--- src/rtl/arduino_comm_pkg.sv ---
// Shared types and constants for the Arduino coordinate link.
package arduino_comm_pkg;

  typedef enum logic [2:0] {
    WAIT_X,
    SETTLE_X,
    WAIT_Y,
    SETTLE_Y,
    COMMIT
  } seq_state_e;

  localparam int unsigned GPIO_W    = 36;
  localparam int unsigned PHASE_BIT = 10;
  localparam int unsigned DATA_MSB  = 9;
  localparam int unsigned DATA_LSB  = 0;
  localparam int unsigned DATA_W    = DATA_MSB - DATA_LSB + 1;
  localparam int unsigned COORD_W   = 11;
  localparam int unsigned ERR_W     = 8;

  localparam int unsigned DEF_X_MAX = 639;
  localparam int unsigned DEF_Y_MAX = 479;

  typedef struct packed {
    logic [COORD_W-1:0] x;
    logic [COORD_W-1:0] y;
  } coord_pair_t;

  // Zero-extend a raw data word and limit it to the screen edge.
  function automatic logic [COORD_W-1:0] clamp_coord(input logic [DATA_W-1:0] v,
                                                     input logic [COORD_W-1:0] lim);
    logic [COORD_W-1:0] w;
    w = COORD_W'(v);
    return (w > lim) ? lim : w;
  endfunction

endpackage

--- src/rtl/gpio_sync.sv ---
// Multi-flop synchronizer bringing asynchronous GPIO pins into clk.
module gpio_sync #(
  parameter int unsigned WIDTH  = 11,
  parameter int unsigned STAGES = 2
) (
  input  logic             clk,
  input  logic             reset,
  input  logic [WIDTH-1:0] d,
  output logic [WIDTH-1:0] q
);

  logic [WIDTH-1:0] stage [STAGES];

  always_ff @(posedge clk or negedge reset) begin
    if (!reset) begin
      for (int i = 0; i < STAGES; i++) stage[i] <= '0;
    end else begin
      stage[0] <= d;
      for (int i = 1; i < STAGES; i++) stage[i] <= stage[i-1];
    end
  end

  assign q = stage[STAGES-1];

endmodule

--- src/rtl/arduino_coord_sequencer.sv ---
// Synchronizes the GPIO coordinate link and sequences X-then-Y transfers
// into an atomically published, clamped coordinate pair.
module arduino_coord_sequencer
  import arduino_comm_pkg::*;
#(
  parameter int unsigned SYNC_STAGES   = 2,
  parameter int unsigned SETTLE_CYCLES = 4,
  parameter int unsigned PAIR_TIMEOUT  = 50000,
  parameter int unsigned LINK_TIMEOUT  = 5000000,
  parameter int unsigned X_MAX         = DEF_X_MAX,
  parameter int unsigned Y_MAX         = DEF_Y_MAX
) (
  input  logic               clk,
  input  logic               reset,
  input  logic [GPIO_W-1:0]  GPIO,
  output logic [COORD_W-1:0] xCoordinate,
  output logic [COORD_W-1:0] yCoordinate,
  output logic               coord_valid,
  output logic               pair_error,
  output logic               link_alive,
  output logic [ERR_W-1:0]   error_count
);

  localparam int unsigned CNT_W   = $clog2(SETTLE_CYCLES + 1);
  localparam int unsigned PT_W    = $clog2(PAIR_TIMEOUT + 1);
  localparam int unsigned LT_W    = $clog2(LINK_TIMEOUT + 1);
  localparam int unsigned PRIME_W = $clog2(SYNC_STAGES + 2);

  logic [PHASE_BIT:0] gpio_s;
  logic               gpio_unused;
  logic               ph_s;
  logic [DATA_W-1:0]  d_s;

  gpio_sync #(
    .WIDTH (PHASE_BIT + 1),
    .STAGES(SYNC_STAGES)
  ) u_gpio_sync (
    .clk  (clk),
    .reset(reset),
    .d    (GPIO[PHASE_BIT:0]),
    .q    (gpio_s)
  );

  assign gpio_unused = ^GPIO[GPIO_W-1:PHASE_BIT+1];
  assign ph_s        = gpio_s[PHASE_BIT];
  assign d_s         = gpio_s[DATA_MSB:DATA_LSB];

  seq_state_e         state_q, state_n;
  logic [DATA_W-1:0]  ref_q, ref_n;
  logic [CNT_W-1:0]   cnt_q, cnt_n;
  logic [PT_W-1:0]    pair_tmr_q, pair_tmr_n;
  logic [COORD_W-1:0] x_tmp_q, x_tmp_n;
  logic [COORD_W-1:0] y_tmp_q, y_tmp_n;
  coord_pair_t        coords_q, coords_n;
  logic [LT_W-1:0]    link_cnt_q, link_cnt_n;
  logic               seen_q, seen_n;
  logic               ph_q;
  logic [PRIME_W-1:0] prime_q;
  logic               valid_n, err_n, alive_n;
  logic [ERR_W-1:0]   err_cnt_n;

  // Edges are masked until the synchronizer and phase history hold real pin
  // samples, so reset release never looks like a phase transition.
  logic primed_c, edge_c, rise_c, fall_c, match_c, done_c;
  assign primed_c = (prime_q == PRIME_W'(SYNC_STAGES + 1));
  assign edge_c   = primed_c && (ph_s != ph_q);
  assign rise_c   = edge_c && ph_s;
  assign fall_c   = edge_c && !ph_s;
  assign match_c  = (d_s == ref_q);
  assign done_c   = match_c && (cnt_q == CNT_W'(SETTLE_CYCLES - 1));

  assign xCoordinate = coords_q.x;
  assign yCoordinate = coords_q.y;

  always_ff @(posedge clk or negedge reset) begin
    if (!reset) begin
      state_q     <= WAIT_X;
      ref_q       <= '0;
      cnt_q       <= '0;
      pair_tmr_q  <= '0;
      x_tmp_q     <= '0;
      y_tmp_q     <= '0;
      coords_q    <= '0;
      link_cnt_q  <= '0;
      seen_q      <= 1'b0;
      ph_q        <= 1'b1;
      prime_q     <= '0;
      coord_valid <= 1'b0;
      pair_error  <= 1'b0;
      link_alive  <= 1'b0;
      error_count <= '0;
    end else begin
      state_q     <= state_n;
      ref_q       <= ref_n;
      cnt_q       <= cnt_n;
      pair_tmr_q  <= pair_tmr_n;
      x_tmp_q     <= x_tmp_n;
      y_tmp_q     <= y_tmp_n;
      coords_q    <= coords_n;
      link_cnt_q  <= link_cnt_n;
      seen_q      <= seen_n;
      ph_q        <= ph_s;
      if (!primed_c) prime_q <= prime_q + PRIME_W'(1);
      coord_valid <= valid_n;
      pair_error  <= err_n;
      link_alive  <= alive_n;
      error_count <= err_cnt_n;
    end
  end

  always_comb begin
    state_n    = state_q;
    ref_n      = ref_q;
    cnt_n      = cnt_q;
    pair_tmr_n = pair_tmr_q;
    x_tmp_n    = x_tmp_q;
    y_tmp_n    = y_tmp_q;
    coords_n   = coords_q;
    link_cnt_n = link_cnt_q;
    seen_n     = seen_q;
    valid_n    = 1'b0;
    err_n      = 1'b0;
    alive_n    = 1'b0;
    err_cnt_n  = error_count;

    case (state_q)
      WAIT_X: begin
        if (fall_c) begin
          state_n = SETTLE_X;
          ref_n   = d_s;
          cnt_n   = '0;
        end
      end
      SETTLE_X: begin
        if (edge_c) begin
          err_n   = 1'b1;
          state_n = WAIT_X;
        end else if (done_c) begin
          x_tmp_n    = clamp_coord(ref_q, COORD_W'(X_MAX));
          pair_tmr_n = '0;
          state_n    = WAIT_Y;
        end else if (match_c) begin
          cnt_n = cnt_q + CNT_W'(1);
        end else begin
          ref_n = d_s;
          cnt_n = '0;
        end
      end
      WAIT_Y: begin
        if (rise_c) begin
          state_n = SETTLE_Y;
          ref_n   = d_s;
          cnt_n   = '0;
        end else if (fall_c) begin
          err_n   = 1'b1;
          state_n = SETTLE_X;
          ref_n   = d_s;
          cnt_n   = '0;
        end else if (pair_tmr_q == PT_W'(PAIR_TIMEOUT - 1)) begin
          err_n   = 1'b1;
          x_tmp_n = '0;
          state_n = WAIT_X;
        end else begin
          pair_tmr_n = pair_tmr_q + PT_W'(1);
        end
      end
      SETTLE_Y: begin
        if (edge_c) begin
          err_n   = 1'b1;
          state_n = SETTLE_X;
          ref_n   = d_s;
          cnt_n   = '0;
        end else if (done_c) begin
          y_tmp_n = clamp_coord(ref_q, COORD_W'(Y_MAX));
          state_n = COMMIT;
        end else if (match_c) begin
          cnt_n = cnt_q + CNT_W'(1);
        end else begin
          ref_n = d_s;
          cnt_n = '0;
        end
      end
      COMMIT: begin
        coords_n.x = x_tmp_q;
        coords_n.y = y_tmp_q;
        valid_n    = 1'b1;
        state_n    = WAIT_X;
      end
      default: state_n = WAIT_X;
    endcase

    if (err_n && (error_count != '1)) err_cnt_n = error_count + ERR_W'(1);

    // Link watchdog: restarts on every commit, parks at the timeout value.
    if (valid_n) begin
      link_cnt_n = '0;
      seen_n     = 1'b1;
    end else if (link_cnt_q < LT_W'(LINK_TIMEOUT)) begin
      link_cnt_n = link_cnt_q + LT_W'(1);
    end
    alive_n = seen_n && (link_cnt_n < LT_W'(LINK_TIMEOUT));
  end

endmodule

--- config.mk ---
export PLATFORM = asap7
export DESIGN_NAME = arduino_coord_sequencer
export DESIGN_NICKNAME = d
export VERILOG_FILES = /design/src/rtl/arduino_comm_pkg.sv /design/src/rtl/gpio_sync.sv /design/src/rtl/arduino_coord_sequencer.sv
export SDC_FILE = /design/constraint.sdc
export NUM_CORES = 1
export LEC_CHECK = 0
export BUFFER_PORTS_ARGS = -buffer_cell BUFx2_ASAP7_75t_R
export CORE_UTILIZATION = 45
export CORNER = TC
export DETAILED_ROUTE_END_ITERATION = 8
export PLACE_DENSITY = 0.72
export SYNTH_ARGS = -nofsm -noshare
export SYNTH_HDL_FRONTEND = slang
export SYNTH_SLANG_ARGS = --single-unit
--- constraint.sdc ---
# times in ps, capacitances in fF
create_clock -name clk -period 780 [get_ports clk]
set_input_delay 234 -clock clk [delete_from_list [all_inputs] [get_ports clk]]
set_output_delay 234 -clock clk [all_outputs]
set_load 1 [all_outputs]
--- asap7_excerpts/config.mk ---
# Excerpt of asap7/config.mk
# A value set with ?= is a default, which the design's own settings replace.
export DONT_USE_CELLS          = *x1p*_ASAP7* *xp*_ASAP7*
export DONT_USE_CELLS          += SDF* ICG*
export PLACE_DENSITY ?= 0.60
export MIN_ROUTING_LAYER       ?= M2
export MIN_CLK_ROUTING_LAYER   ?= M4
export MAX_ROUTING_LAYER       ?= M7
--- asap7_excerpts/tech.lef ---
# Excerpt of asap7/lef/asap7_tech_1x_201209.lef
LAYER M2
  TYPE ROUTING ;
  DIRECTION HORIZONTAL ;
  WIDTH 0.018 ;
  PITCH 0.045 0.036 ;
END M2
LAYER M3
  TYPE ROUTING ;
  DIRECTION VERTICAL ;
  PITCH 0.036 ;
  WIDTH 0.018 ;
END M3
LAYER M4
  TYPE ROUTING ;
  DIRECTION HORIZONTAL ;
  PITCH 0.048 ;
  WIDTH 0.024 ;
END M4
LAYER M5
  TYPE ROUTING ;
  DIRECTION VERTICAL ;
  PITCH 0.048 ;
  WIDTH 0.024 ;
END M5
LAYER M6
  TYPE ROUTING ;
  DIRECTION HORIZONTAL ;
  PITCH 0.064 ;
  WIDTH 0.032 ;
END M6
LAYER M7
  TYPE ROUTING ;
  DIRECTION VERTICAL ;
  PITCH 0.064 ;
  WIDTH 0.032 ;
  TYPE ROUTING ;
  DIRECTION VERTICAL ;
END M7
# Excerpt of asap7/lef/asap7sc7p5t_28_R_1x_220121a.lef
SITE asap7sc7p5t
  CLASS CORE ;
  SIZE 0.054 BY 0.270 ;
END asap7sc7p5t
--- asap7_excerpts/setRC.tcl ---
# Excerpt of asap7/setRC.tcl
# Resistance in kohm and capacitance in fF, per um of wire. Final timing uses extracted values instead.
set_layer_rc -layer M2 -resistance 4.62311E-02 -capacitance 1.84542E-01
set_layer_rc -layer M3 -resistance 3.63251E-02 -capacitance 1.53955E-01
set_layer_rc -layer M4 -resistance 2.03083E-02 -capacitance 1.89434E-01
set_layer_rc -layer M5 -resistance 1.93005E-02 -capacitance 1.71593E-01
set_layer_rc -layer M6 -resistance 1.18619E-02 -capacitance 1.76146E-01
set_layer_rc -layer M7 -resistance 1.25311E-02 -capacitance 1.47030E-01
set_wire_rc -signal -resistance 3.23151E-02 -capacitance 1.73323E-01
set_wire_rc -clock -resistance 5.13971E-02 -capacitance 1.44549E-01
--- asap7_excerpts/cells.lib ---
/* An excerpt, not the whole library; the values are those that the flow read. Cells: for some kinds
   of gate, the type with the most instances after synthesis of the first run. It also covers part
   of the worst setup path after synthesis of the first run. Some of that path's arcs have their
   delay table, with only the index points near the path's slews and loads. All files have the units
   and conditions of the first. Other cells, attributes and tables are omitted. */
/* asap7/lib/NLDM/asap7sc7p5t_AO_RVT_TT_nldm_211120.lib.gz */
library (asap7sc7p5t_AO_RVT_TT_nldm_211120) {
  delay_model : table_lookup;
  capacitive_load_unit (1,ff);
  leakage_power_unit : "1pW";
  time_unit : "1ps";
  voltage_unit : "1V";
  nom_temperature : 25;
  nom_voltage : 0.7;
  operating_conditions (PVT_0P7V_25C) {
    process : 1;
    temperature : 25;
    voltage : 0.7;
  }
  cell (AO21x1_ASAP7_75t_R) {
    area : 0.08748;
    leakage_power () {
      value : 121.333;
    }
    pin (Y) {
      direction : output;
      function : "(A1 * A2) + (B)";
    }
    pin (A1) {
      direction : input;
      capacitance : 0.556025;
    }
    pin (A2) {
      direction : input;
      capacitance : 0.57002;
    }
    pin (B) {
      direction : input;
      capacitance : 0.570737;
    }
  }
}
/* asap7/lib/NLDM/asap7sc7p5t_INVBUF_RVT_TT_nldm_220122.lib.gz */
library (asap7sc7p5t_INVBUF_RVT_TT_nldm_211120) {
  lu_table_template (delay_template_7x7_x1) {
    variable_1 : input_net_transition;
    variable_2 : total_output_net_capacitance;
  }
  cell (BUFx6f_ASAP7_75t_R) {
    area : 0.1458;
    pin (Y) {
      direction : output;
      function : "A";
      timing () {
        related_pin : "A";
        timing_sense : positive_unate;
        timing_type : combinational;
        cell_fall (delay_template_7x7_x1) {
          index_1 ("10, 20, 40");
          index_2 ("2.88, 5.76");
          values ( \
            "17.6858, 19.9362", \
            "21.2604, 23.4789", \
            "27.2737, 29.6023" \
          );
        }
      }
    }
    pin (A) {
      direction : input;
      capacitance : 1.20287;
    }
  }
  cell (INVx1_ASAP7_75t_R) {
    area : 0.04374;
    leakage_power () {
      value : 51.1588;
    }
    pin (Y) {
      direction : output;
      function : "!A";
    }
    pin (A) {
      direction : input;
      capacitance : 0.619928;
    }
  }
}
/* asap7/lib/NLDM/asap7sc7p5t_OA_RVT_TT_nldm_211120.lib.gz */
library (asap7sc7p5t_OA_RVT_TT_nldm_211120) {
  lu_table_template (delay_template_7x7_x1) {
    variable_1 : input_net_transition;
    variable_2 : total_output_net_capacitance;
  }
  cell (OAI21x1_ASAP7_75t_R) {
    area : 0.11664;
    pin (Y) {
      direction : output;
      function : "(!A1 * !A2) + (!B)";
      timing () {
        related_pin : "A2";
        timing_sense : negative_unate;
        timing_type : combinational;
        cell_rise (delay_template_7x7_x1) {
          index_1 ("10, 20, 40, 80");
          index_2 ("0.72, 1.44");
          values ( \
            "11.6909, 14.5349", \
            "14.1583, 17.2087", \
            "17.7709, 21.4119", \
            "22.9054, 27.3503" \
          );
        }
      }
    }
    pin (A1) {
      direction : input;
      capacitance : 1.1124;
    }
    pin (A2) {
      direction : input;
      capacitance : 0.952497;
    }
    pin (B) {
      direction : input;
      capacitance : 1.25069;
    }
  }
}
/* asap7/lib/NLDM/asap7sc7p5t_SEQ_RVT_TT_nldm_220123.lib */
library (asap7sc7p5t_SEQ_RVT_TT_nldm_220123) {
  lu_table_template (delay_template_7x7) {
    variable_1 : input_net_transition;
    variable_2 : total_output_net_capacitance;
  }
  cell (DFFASRHQNx1_ASAP7_75t_R) {
    area : 0.37908;
    leakage_power () {
      value : 288.555;
    }
    pin (QN) {
      direction : output;
      function : "IQN";
      timing () {
        related_pin : "CLK";
        timing_sense : non_unate;
        timing_type : rising_edge;
        cell_fall (delay_template_7x7) {
          index_1 ("5, 10, 20");
          index_2 ("2.88, 5.76");
          values ( \
            "67.2161, 80.6453", \
            "68.9454, 82.3745", \
            "72.3062, 85.7377" \
          );
        }
      }
    }
    pin (CLK) {
      direction : input;
      capacitance : 0.462899;
    }
    pin (D) {
      direction : input;
      capacitance : 0.561679;
    }
    pin (RESETN) {
      direction : input;
      capacitance : 0.73979;
    }
    pin (SETN) {
      direction : input;
      capacitance : 1.07945;
    }
    ff (IQN,IQNN) {
      clear : "!SETN";
      clocked_on : "CLK";
      next_state : "!D";
      preset : "!RESETN";
    }
  }
}
/* asap7/lib/NLDM/asap7sc7p5t_SIMPLE_RVT_TT_nldm_211120.lib.gz */
library (asap7sc7p5t_SIMPLE_RVT_TT_nldm_211120) {
  lu_table_template (delay_template_7x7_x1) {
    variable_1 : input_net_transition;
    variable_2 : total_output_net_capacitance;
  }
  cell (AND3x2_ASAP7_75t_R) {
    area : 0.10206;
    pin (Y) {
      direction : output;
      function : "(A * B * C)";
      timing () {
        related_pin : "B";
        timing_sense : positive_unate;
        timing_type : combinational;
        cell_rise (delay_template_7x7_x1) {
          index_1 ("5, 10, 20");
          index_2 ("1.44, 2.88");
          values ( \
            "27.904, 32.1262", \
            "29.0595, 33.2905", \
            "31.3807, 35.5937" \
          );
        }
      }
    }
    pin (A) {
      direction : input;
      capacitance : 0.590458;
    }
    pin (B) {
      direction : input;
      capacitance : 0.550805;
    }
    pin (C) {
      direction : input;
      capacitance : 0.584114;
    }
  }
  cell (NAND2x1_ASAP7_75t_R) {
    area : 0.08748;
    leakage_power () {
      value : 91.2355;
    }
    pin (Y) {
      direction : output;
      function : "(!A) + (!B)";
    }
    pin (A) {
      direction : input;
      capacitance : 0.990183;
    }
    pin (B) {
      direction : input;
      capacitance : 0.990331;
    }
  }
  cell (OR2x2_ASAP7_75t_R) {
    area : 0.08748;
    pin (Y) {
      direction : output;
      function : "(A) + (B)";
      timing () {
        related_pin : "B";
        timing_sense : positive_unate;
        timing_type : combinational;
        cell_fall (delay_template_7x7_x1) {
          index_1 ("20, 40");
          index_2 ("1.44, 2.88");
          values ( \
            "27.3217, 30.7461", \
            "33.2661, 36.7419" \
          );
        }
      }
    }
    pin (A) {
      direction : input;
      capacitance : 0.506717;
    }
    pin (B) {
      direction : input;
      capacitance : 0.520764;
    }
  }
  cell (OR5x1_ASAP7_75t_R) {
    area : 0.11664;
    pin (Y) {
      direction : output;
      function : "(A) + (B) + (C) + (D) + (E)";
      timing () {
        related_pin : "E";
        timing_sense : positive_unate;
        timing_type : combinational;
        cell_fall (delay_template_7x7_x1) {
          index_1 ("20, 40");
          index_2 ("1.44, 2.88, 5.76, 11.52");
          values ( \
            "52.9409, 60.2208, 72.0801, 92.6114", \
            "56.1852, 63.4548, 75.3126, 95.836" \
          );
        }
      }
    }
    pin (A) {
      direction : input;
      capacitance : 0.516661;
    }
    pin (B) {
      direction : input;
      capacitance : 0.469667;
    }
    pin (C) {
      direction : input;
      capacitance : 0.468006;
    }
    pin (D) {
      direction : input;
      capacitance : 0.468636;
    }
    pin (E) {
      direction : input;
      capacitance : 0.505944;
    }
  }
}
=== The excerpt's cells in the synthesized netlist of the first run ===
{| class="wikitable"
|+ Instances and area
! cell type !! number !! area (um^2)
|-
| DFFASRHQNx1 || 130 || 49.280
|-
| INVx1 || 68 || 2.974
|-
| AO21x1 || 40 || 3.499
|-
| NAND2x1 || 36 || 3.149
|-
| OAI21x1 || 29 || 3.383
|-
| OR2x2 || 11 || 0.962
|-
| OR5x1 || 3 || 0.350
|-
| BUFx6f || 1 || 0.146
|-
| AND3x2 || 1 || 0.102
|-
| types not in the excerpt (25) || 259 || 27.323
|-
| all cells || 578 || 91.169
|}

=== Worst setup path after synthesis of the first run, arc by arc ===
OpenSTA, ideal clock, no wires.

* Path kind: reg2reg
* Launch clock arrival: 0.0 ps

{| class="wikitable"
|+ Arc by arc
! cell type !! arc !! transitions !! slew at the input (ps) !! fanout !! load capacitance (fF) !! arc delay (ps) !! output arrival (ps)
|-
| DFFASRHQNx1 || CLK -> QN || rise -> fall || 0.0 || 6 || 4.25 || 71.9 || 71.9
|-
| OR3x1 || A -> Y || fall -> fall || 46.9 || 3 || 2.19 || 43.3 || 115.2
|-
| OR2x2 || B -> Y || fall -> fall || 22.4 || 1 || 1.20 || 27.5 || 142.7
|-
| BUFx6f || A -> Y || fall -> fall || 10.9 || 6 || 4.79 || 19.5 || 162.1
|-
| OR4x1 || D -> Y || fall -> fall || 10.1 || 5 || 3.10 || 49.2 || 211.3
|-
| OR3x1 || C -> Y || fall -> fall || 30.6 || 4 || 2.74 || 42.1 || 253.4
|-
| OR3x1 || C -> Y || fall -> fall || 25.7 || 5 || 3.29 || 43.2 || 296.7
|-
| OR5x1 || E -> Y || fall -> fall || 29.2 || 3 || 3.02 || 62.3 || 359.0
|-
| OAI21x1 || A2 -> Y || fall -> rise || 32.7 || 1 || 0.55 || 15.6 || 374.6
|-
| AND3x2 || B -> Y || rise -> rise || 19.2 || 1 || 0.56 || 28.6 || 403.2
|}

* Data arrival time: 403.2 ps
* Data required time: 759.8 ps
* Slack: 356.6 ps

==> results of run 1 <==
-- per-stage QoR --
step | hold slack (ps) | total power, mW | utilization [%] | area [sq um]
floorplan | 46.6 | 0.457 | - | 96.9
global placement | 47.1 | 0.499 | 50.9 | 102
detailed placement | 47.0 | 0.503 | 50.9 | 102
CTS | 43.3 | 0.699 | 53.4 | 107
global route | 45.7 | 0.721 | 53.4 | 107
finish | 43.0 | 0.697 | 53.4 | 107
-- kinds of logic (layout without fill, tap and decap cells) --
| logic type | Yosys count | in the layout | synth area share, % |
|---|---|---|---|
| AO/OA/AOI/OAI | 138 | 138 | 16.4 |
| XOR/XNOR | 30 | 30 | 5.29 |
| buffers and inverters | 91 | 145 | 5.18 |
| flip-flops | 130 | 130 | 54.1 |
| other | 2 | 133 | 0.0960 |
| AND/OR/NAND/NOR | 187 | 187 | 18.9 |
-- area by class of cell --
type                            instances  area (sq um)  area share, %
Timing Repair Buffer                   45          3.34           3.13
Sequential cell                       130          49.3           46.3
Clock buffer                           19          3.78           3.54
Clock inverter                         13          1.24           1.16
Multi-Input combinational cell        355          37.1           34.8
Tie cell                              133          5.82           5.46
Tap cell                              104          3.03           2.85
Inverter                               68          2.99           2.81
-- synth_stat cells (all sizes together) --
cell and count:
OR5 3, AOI211 1, AOI22 3, AND4 5
NOR2 22, OAI22 2, NAND2 36, AOI221 1
AO31 1, NOR3 5, OR4 21, OA211 6
AO211 1, AND2 24, XNOR2 15, OA21 34
INV 68, AND5 2, OR2 11, TIEHI 1
AND3 22, AOI21 17, BUF 23, AO32 2
AO21 40, XOR2 15, TIELO 1, OAI21 29
OA22 1, DFFASRHQN 130, OR3 36
-- state kept, by name, indices dropped and copies added (netlist names), 2 cells and up --
name               count
cnt_q                  3
prime_q                2
yCoordinate            9
u_gpio_sync.stage     11
x_tmp_q               10
xCoordinate           10
error_count            8
pair_tmr_q            16
state_q                3
ref_q                 10
u_gpio_sync.q         11
y_tmp_q                9
link_cnt_q            23
-- how the worst max path moves through the flow --
| stage | end |
|---|---|
| after floorplan | pair_tmr_q[15] |
| after global placement | pair_tmr_q[15] |
| after detailed placement | pair_tmr_q[15] |
| after CTS | pair_tmr_q[15] |
| after global routing | pair_tmr_q[15] |
| final | pair_tmr_q[15] |
-- critical path, cell delays in order, from the launching register on --
cell and delay, ps:
DFFASRHQNx1 85, XOR2x2 40, OR4x1 33, OR4x1 55, OR3x1 47, AO21x1 68
OR5x1 73, OAI21x1 17, AND3x2 29
-- cells in the final DEF, fill, tap and decap left out, drive strengths merged --
cell type / synthesis / routed
OR4: 21 / 21
OA21: 34 / 34
OR2: 11 / 11
BUF: 23 / 64
OR5: 3 / 3
TIEHI: 1 / 130
AOI211: 1 / 1
AND3: 22 / 22
NOR2: 22 / 22
OA22: 1 / 1
AO32: 2 / 2
AO21: 40 / 40
AOI21: 17 / 17
AOI22: 3 / 3
OAI21: 29 / 29
AND2: 24 / 24
NAND2: 36 / 36
DFFASRHQN: 130 / 130
NOR3: 5 / 5
XOR2: 15 / 15
OA211: 6 / 6
TIELO: 1 / 3
OAI22: 2 / 2
AOI221: 1 / 1
AO31: 1 / 1
AND5: 2 / 2
AO211: 1 / 1
AND4: 5 / 5
INV: 68 / 81
OR3: 36 / 36
XNOR2: 15 / 15
-- where the power goes --
part | switching, mW | internal (mW)
clock network | 0.0878 | 0.109
registers | 0.0505 | 0.235
logic | 0.101 | 0.112
-- metal layers --
layer | wire (um) | track usage [%] | part of all wire (%) | vias up
M7 | 0 | 0 | 0 | -
M5 | 32 | 1.82 | 2.1 | 0
M4 | 118 | 2.41 | 7.9 | 50
M2 | 545 | 15.8 | 36 | 3267
M6 | 0 | 0 | 0 | 0
M3 | 805 | 15.4 | 54 | 305
M1 | - | - | - | 2151
==> results_dict.tcl, run 1 <==
set metrics [dict create \
    yosys.area.top_type "DFFASRHQNx1" \
    post-route-period-util_pct 60.2 \
    netlist_area_sq_um 91.2 \
    tightest_slew_ps 228 \
    syn_to_final_growth_pct 16.9 \
    clk_latency_ps 84 \
    hold_path_depth 1 \
    synth.ff_latch_count 130 \
    ir_worst_vdd_mv 1.83 \
    dieArea_sq_um 264 \
    viasPerCell 6.66 \
    cts_setup_buffers 0 \
    cts_buffers 17 \
    hold_end "u_gpio_sync.q[7]" \
    grt_pass1_vias 5475 \
    cp.required_ps 843 \
    setup_viol 0 \
    portBuffers 42 \
    antenna_cells 0 \
    worst_slack_ps 311 \
    nNetsFinal 788 \
    synth.avg_cell_area_sq_um 0.158 \
    layout-drive-gt1-share_pct 24.4 \
    firstDrtPassIters 3 \
    vias 5773 \
    hold_viol_final 0 \
    wirelength_mm 1.50 \
    dp.cells 835 \
    timing.rr.start "ref_q[9]" \
    start_util_pct 45.7 \
    cts_tree "done" \
    rows 52 \
    final.setup.tns_ps 0 \
    gp_congestion 0.587 \
    drv_slew 0 \
    grt_util_all_layers_pct 7.28 \
    synth_cells 578 \
    hold_path.class "flip-flop to flip-flop" \
    wl_per_cell_um 1.73 \
    route.detailed.drc 0 \
    cp_max_fo 17 \
    synth.distinct_cells 34 \
    die_height_um 16.2 \
    r2r-end "pair_tmr_q[15]" \
    die_x_um 16.2 \
    clock_sinks 130 \
    hpwl_mm 1.10 \
    skew_ps 5.43 \
    holdBufCountCts 0 \
    core_sq_um 199 \
    synth_area_leaders "DFFASRHQNx1 54%, AO21x1 3.8%, OA21x2 3.8%, OAI21x1 3.7%, NAND2x1 3.5%" \
    clk_pin_slew_ps 15 \
    rrSetupSlack_ps 311 \
    arrival_ps 533 \
    reg2reg_depth 8 \
    grt_overflow 0 \
    grt_pass1_wl_mm 2.54 \
    nFillCells 968 \
    grt_max_degree 65 \
    postCtsResizedCells 0 \
    stdcell_count 867 \
    crit_path_end_kind "flip-flop" \
    status "finished clean" \
    clock_path_buffers 2 \
    drt_iter0_drc 151 \
    root_buffer "BUFx4" \
    p_leak_nw 71.7 \
    min-delay-start "u_gpio_sync.stage[18]" \
    timing.fmax_ghz 2.13 \
    fin_crit_ps 469 \
    pin_count 71 \
    rsz0062_at_grt "no" \
    drv_cap 0 \
    yosysWarnings 1 \
    seq_area_frac_synth_pct 54.1 \
    synth_top_cell_area_share_pct 54.1 \
    h-tree-depth 4 \
    slew_headroom_pct 28.9 \
    worst-setup-path-type "flip-flop to flip-flop" \
    powerDensity_nw_per_um2 6540 \
    start_kind "flip-flop" \
    crit_start "ref_q[9]" \
    pre_cts_slack_ps 319 \
    antenna_left 0 \
]
Power figures use the tool's default switching activity.
==> run 2, diff against run 1 <==
Settings changed: PLACE_DENSITY 0.72 to 0.75.
Clock period 780 ps to 430 ps, I/O delays scaled along.
==> run 2 against run 1 <==
Compared with the run above:
- critical path type unchanged
- register-to-register slack worse by 290 ps
- first-iteration DRC count fell by 28%
- largest power group unchanged
- critical path depth unchanged
- highest routed layer unchanged
==> results_dict.tcl, run 2 (synthesis results as in run 1) <==
set metrics [dict create \
    status "finished clean" \
    start_util_pct 45.7 \
    core_sq_um 199 \
    nNetsFinal 806 \
    setup_viol 0 \
    hpwl_mm 1.10 \
    dieArea_sq_um 264 \
    largest_reg_flops 23 \
    slew_headroom_pct 59.7 \
    clk_latency_ps 84 \
    nFillCells 997 \
    drt_iter0_drc 108 \
    gp_congestion 0.552 \
    drv_slew 0 \
    antenna_cells 0 \
    postCtsResizedCells 0 \
    viasPerCell 6.46 \
    cp_max_fo 6 \
    powerDensity_nw_per_um2 11900 \
    wl_m3_um 793 \
    route.detailed.drc 0 \
    hold_path.class "flip-flop to flip-flop" \
    hold_viol_final 0 \
    holdBufCountCts 0 \
    root_buffer "BUFx4" \
    die_height_um 16.2 \
    drv_cap 0 \
    arrival_ps 476 \
    h-tree-depth 4 \
    cp.required_ps 493 \
    post-route-period-util_pct 96.1 \
    pin_count 71 \
    firstDrtPassIters 4 \
    rsz0062_at_grt "no" \
    final.setup.tns_ps 0 \
    timing.fmax_ghz 2.42 \
    grt_pass1_vias 5359 \
    grt_util_all_layers_pct 7.22 \
    wl_m4_um 121 \
    cts_setup_buffers 0 \
    cts_buffers 17 \
    clk_pin_slew_ps 15 \
    largestRegisters "link_cnt_q (23), pair_tmr_q (16)" \
    p_leak_nw 75.3 \
    cts_tree "done" \
    worst_slack_ps 16.6 \
    crit_path_end_kind "flip-flop" \
    start_kind "flip-flop" \
    die_x_um 16.2 \
    layout-drive-gt1-share_pct 26.1 \
    grt_pass1_wl_mm 2.49 \
    wirelength_mm 1.49 \
    clock_sinks 130 \
    worst-setup-path-type "flip-flop to flip-flop" \
    largest_register "link_cnt_q" \
    wl_per_cell_um 1.69 \
    rows 52 \
    grt_overflow 0 \
    m2_length_um 556 \
    clock_path_buffers 2 \
    tightest_slew_ps 129 \
    grt_max_degree 42 \
    ir_worst_vdd_mv 3.74 \
    hold_slack_ps 44.0 \
    antenna_left 0 \
    fin_crit_ps 413 \
    portBuffers 42 \
    syn_to_final_growth_pct 19.2 \
    vias 5716 \
    pre_cts_slack_ps 22.8 \
    final_cell_mix "130 x DFFASRHQNx1, 130 x TIEHIx1, 67 x INVx1" \
    skew_ps 6.67 \
]
[run 2: cell count changes in the layout (fill, tap and decap cells not counted), sizes merged]
cell	previous run	this run
CKINVDC	0	1
BUF	64	86
INV	81	76
[run 2: stage by stage]
| step | instances | utilization, % | cell area (sq um) | total power [mW] |
|---|---|---|---|---|
| CTS | 885 | 54.5 | 109 | 1.30 |
| finish | 885 | 54.5 | 109 | 1.29 |
| floorplan | 709 | - | 96.9 | 0.829 |
| global placement | 853 | 51.8 | 103 | 0.923 |
| detailed placement | 853 | 51.8 | 103 | 0.928 |
| global route | 885 | 54.5 | 109 | 1.34 |
[run 2: final timing paths]
kind / start / to / slack [ps] / cells after the start
worst max-delay path: pair_tmr_q[2] / pair_tmr_q[15] / 17 / 8
max in group asynchronous: reset / xCoordinate[9] / 261 / 2
worst min-delay path: u_gpio_sync.stage[20] / u_gpio_sync.q[9] / 44 / 1
min in group asynchronous: reset / link_cnt_q[20] / 63 / 1
worst min register to register: u_gpio_sync.stage[20] / u_gpio_sync.q[9] / 44 / 1
worst max register to register: pair_tmr_q[2] / pair_tmr_q[15] / 17 / 8
[run 2: layer usage]
metal	vias to the layer above	part of all wire, %	GRT usage (%)
M7	-	0	0
M6	0	0	0
M5	0	1.5	1.55
M4	37	8.1	2.60
M3	249	53	15.1
M2	3244	37	16.0
M1	2186	-	-
[run 2: power by group]
part           total (mW)  leakage [nW]  internal (mW)  switching [mW]
Clock               0.371          7.46          0.219           0.151
Sequential          0.505          21.2          0.427          0.0783
Combinational       0.416          46.6          0.218           0.198
Total                1.29          75.3          0.864           0.428
[run 2: critical path, cell delays in order, from the launching register on]
cell and delay (ps):
DFFASRHQNx1 70, OR3x1 42, OR2x2 37, OR4x1 44
OR3x1 41, OR3x1 46, OR5x1 64, OAI21x1 17
AND3x2 30
[run 2: cell type report]
class,instances,area (sq um),share of cell area [%]
clock buffer,23,4.40,4.05
clock inverter,9,1.02,0.939
inverter,68,2.99,2.75
multi-input combinational,355,37.1,34.1
sequential,130,49.3,45.3
tap,104,3.03,2.79
tie,133,5.82,5.35
timing repair buffer,63,5.09,4.68
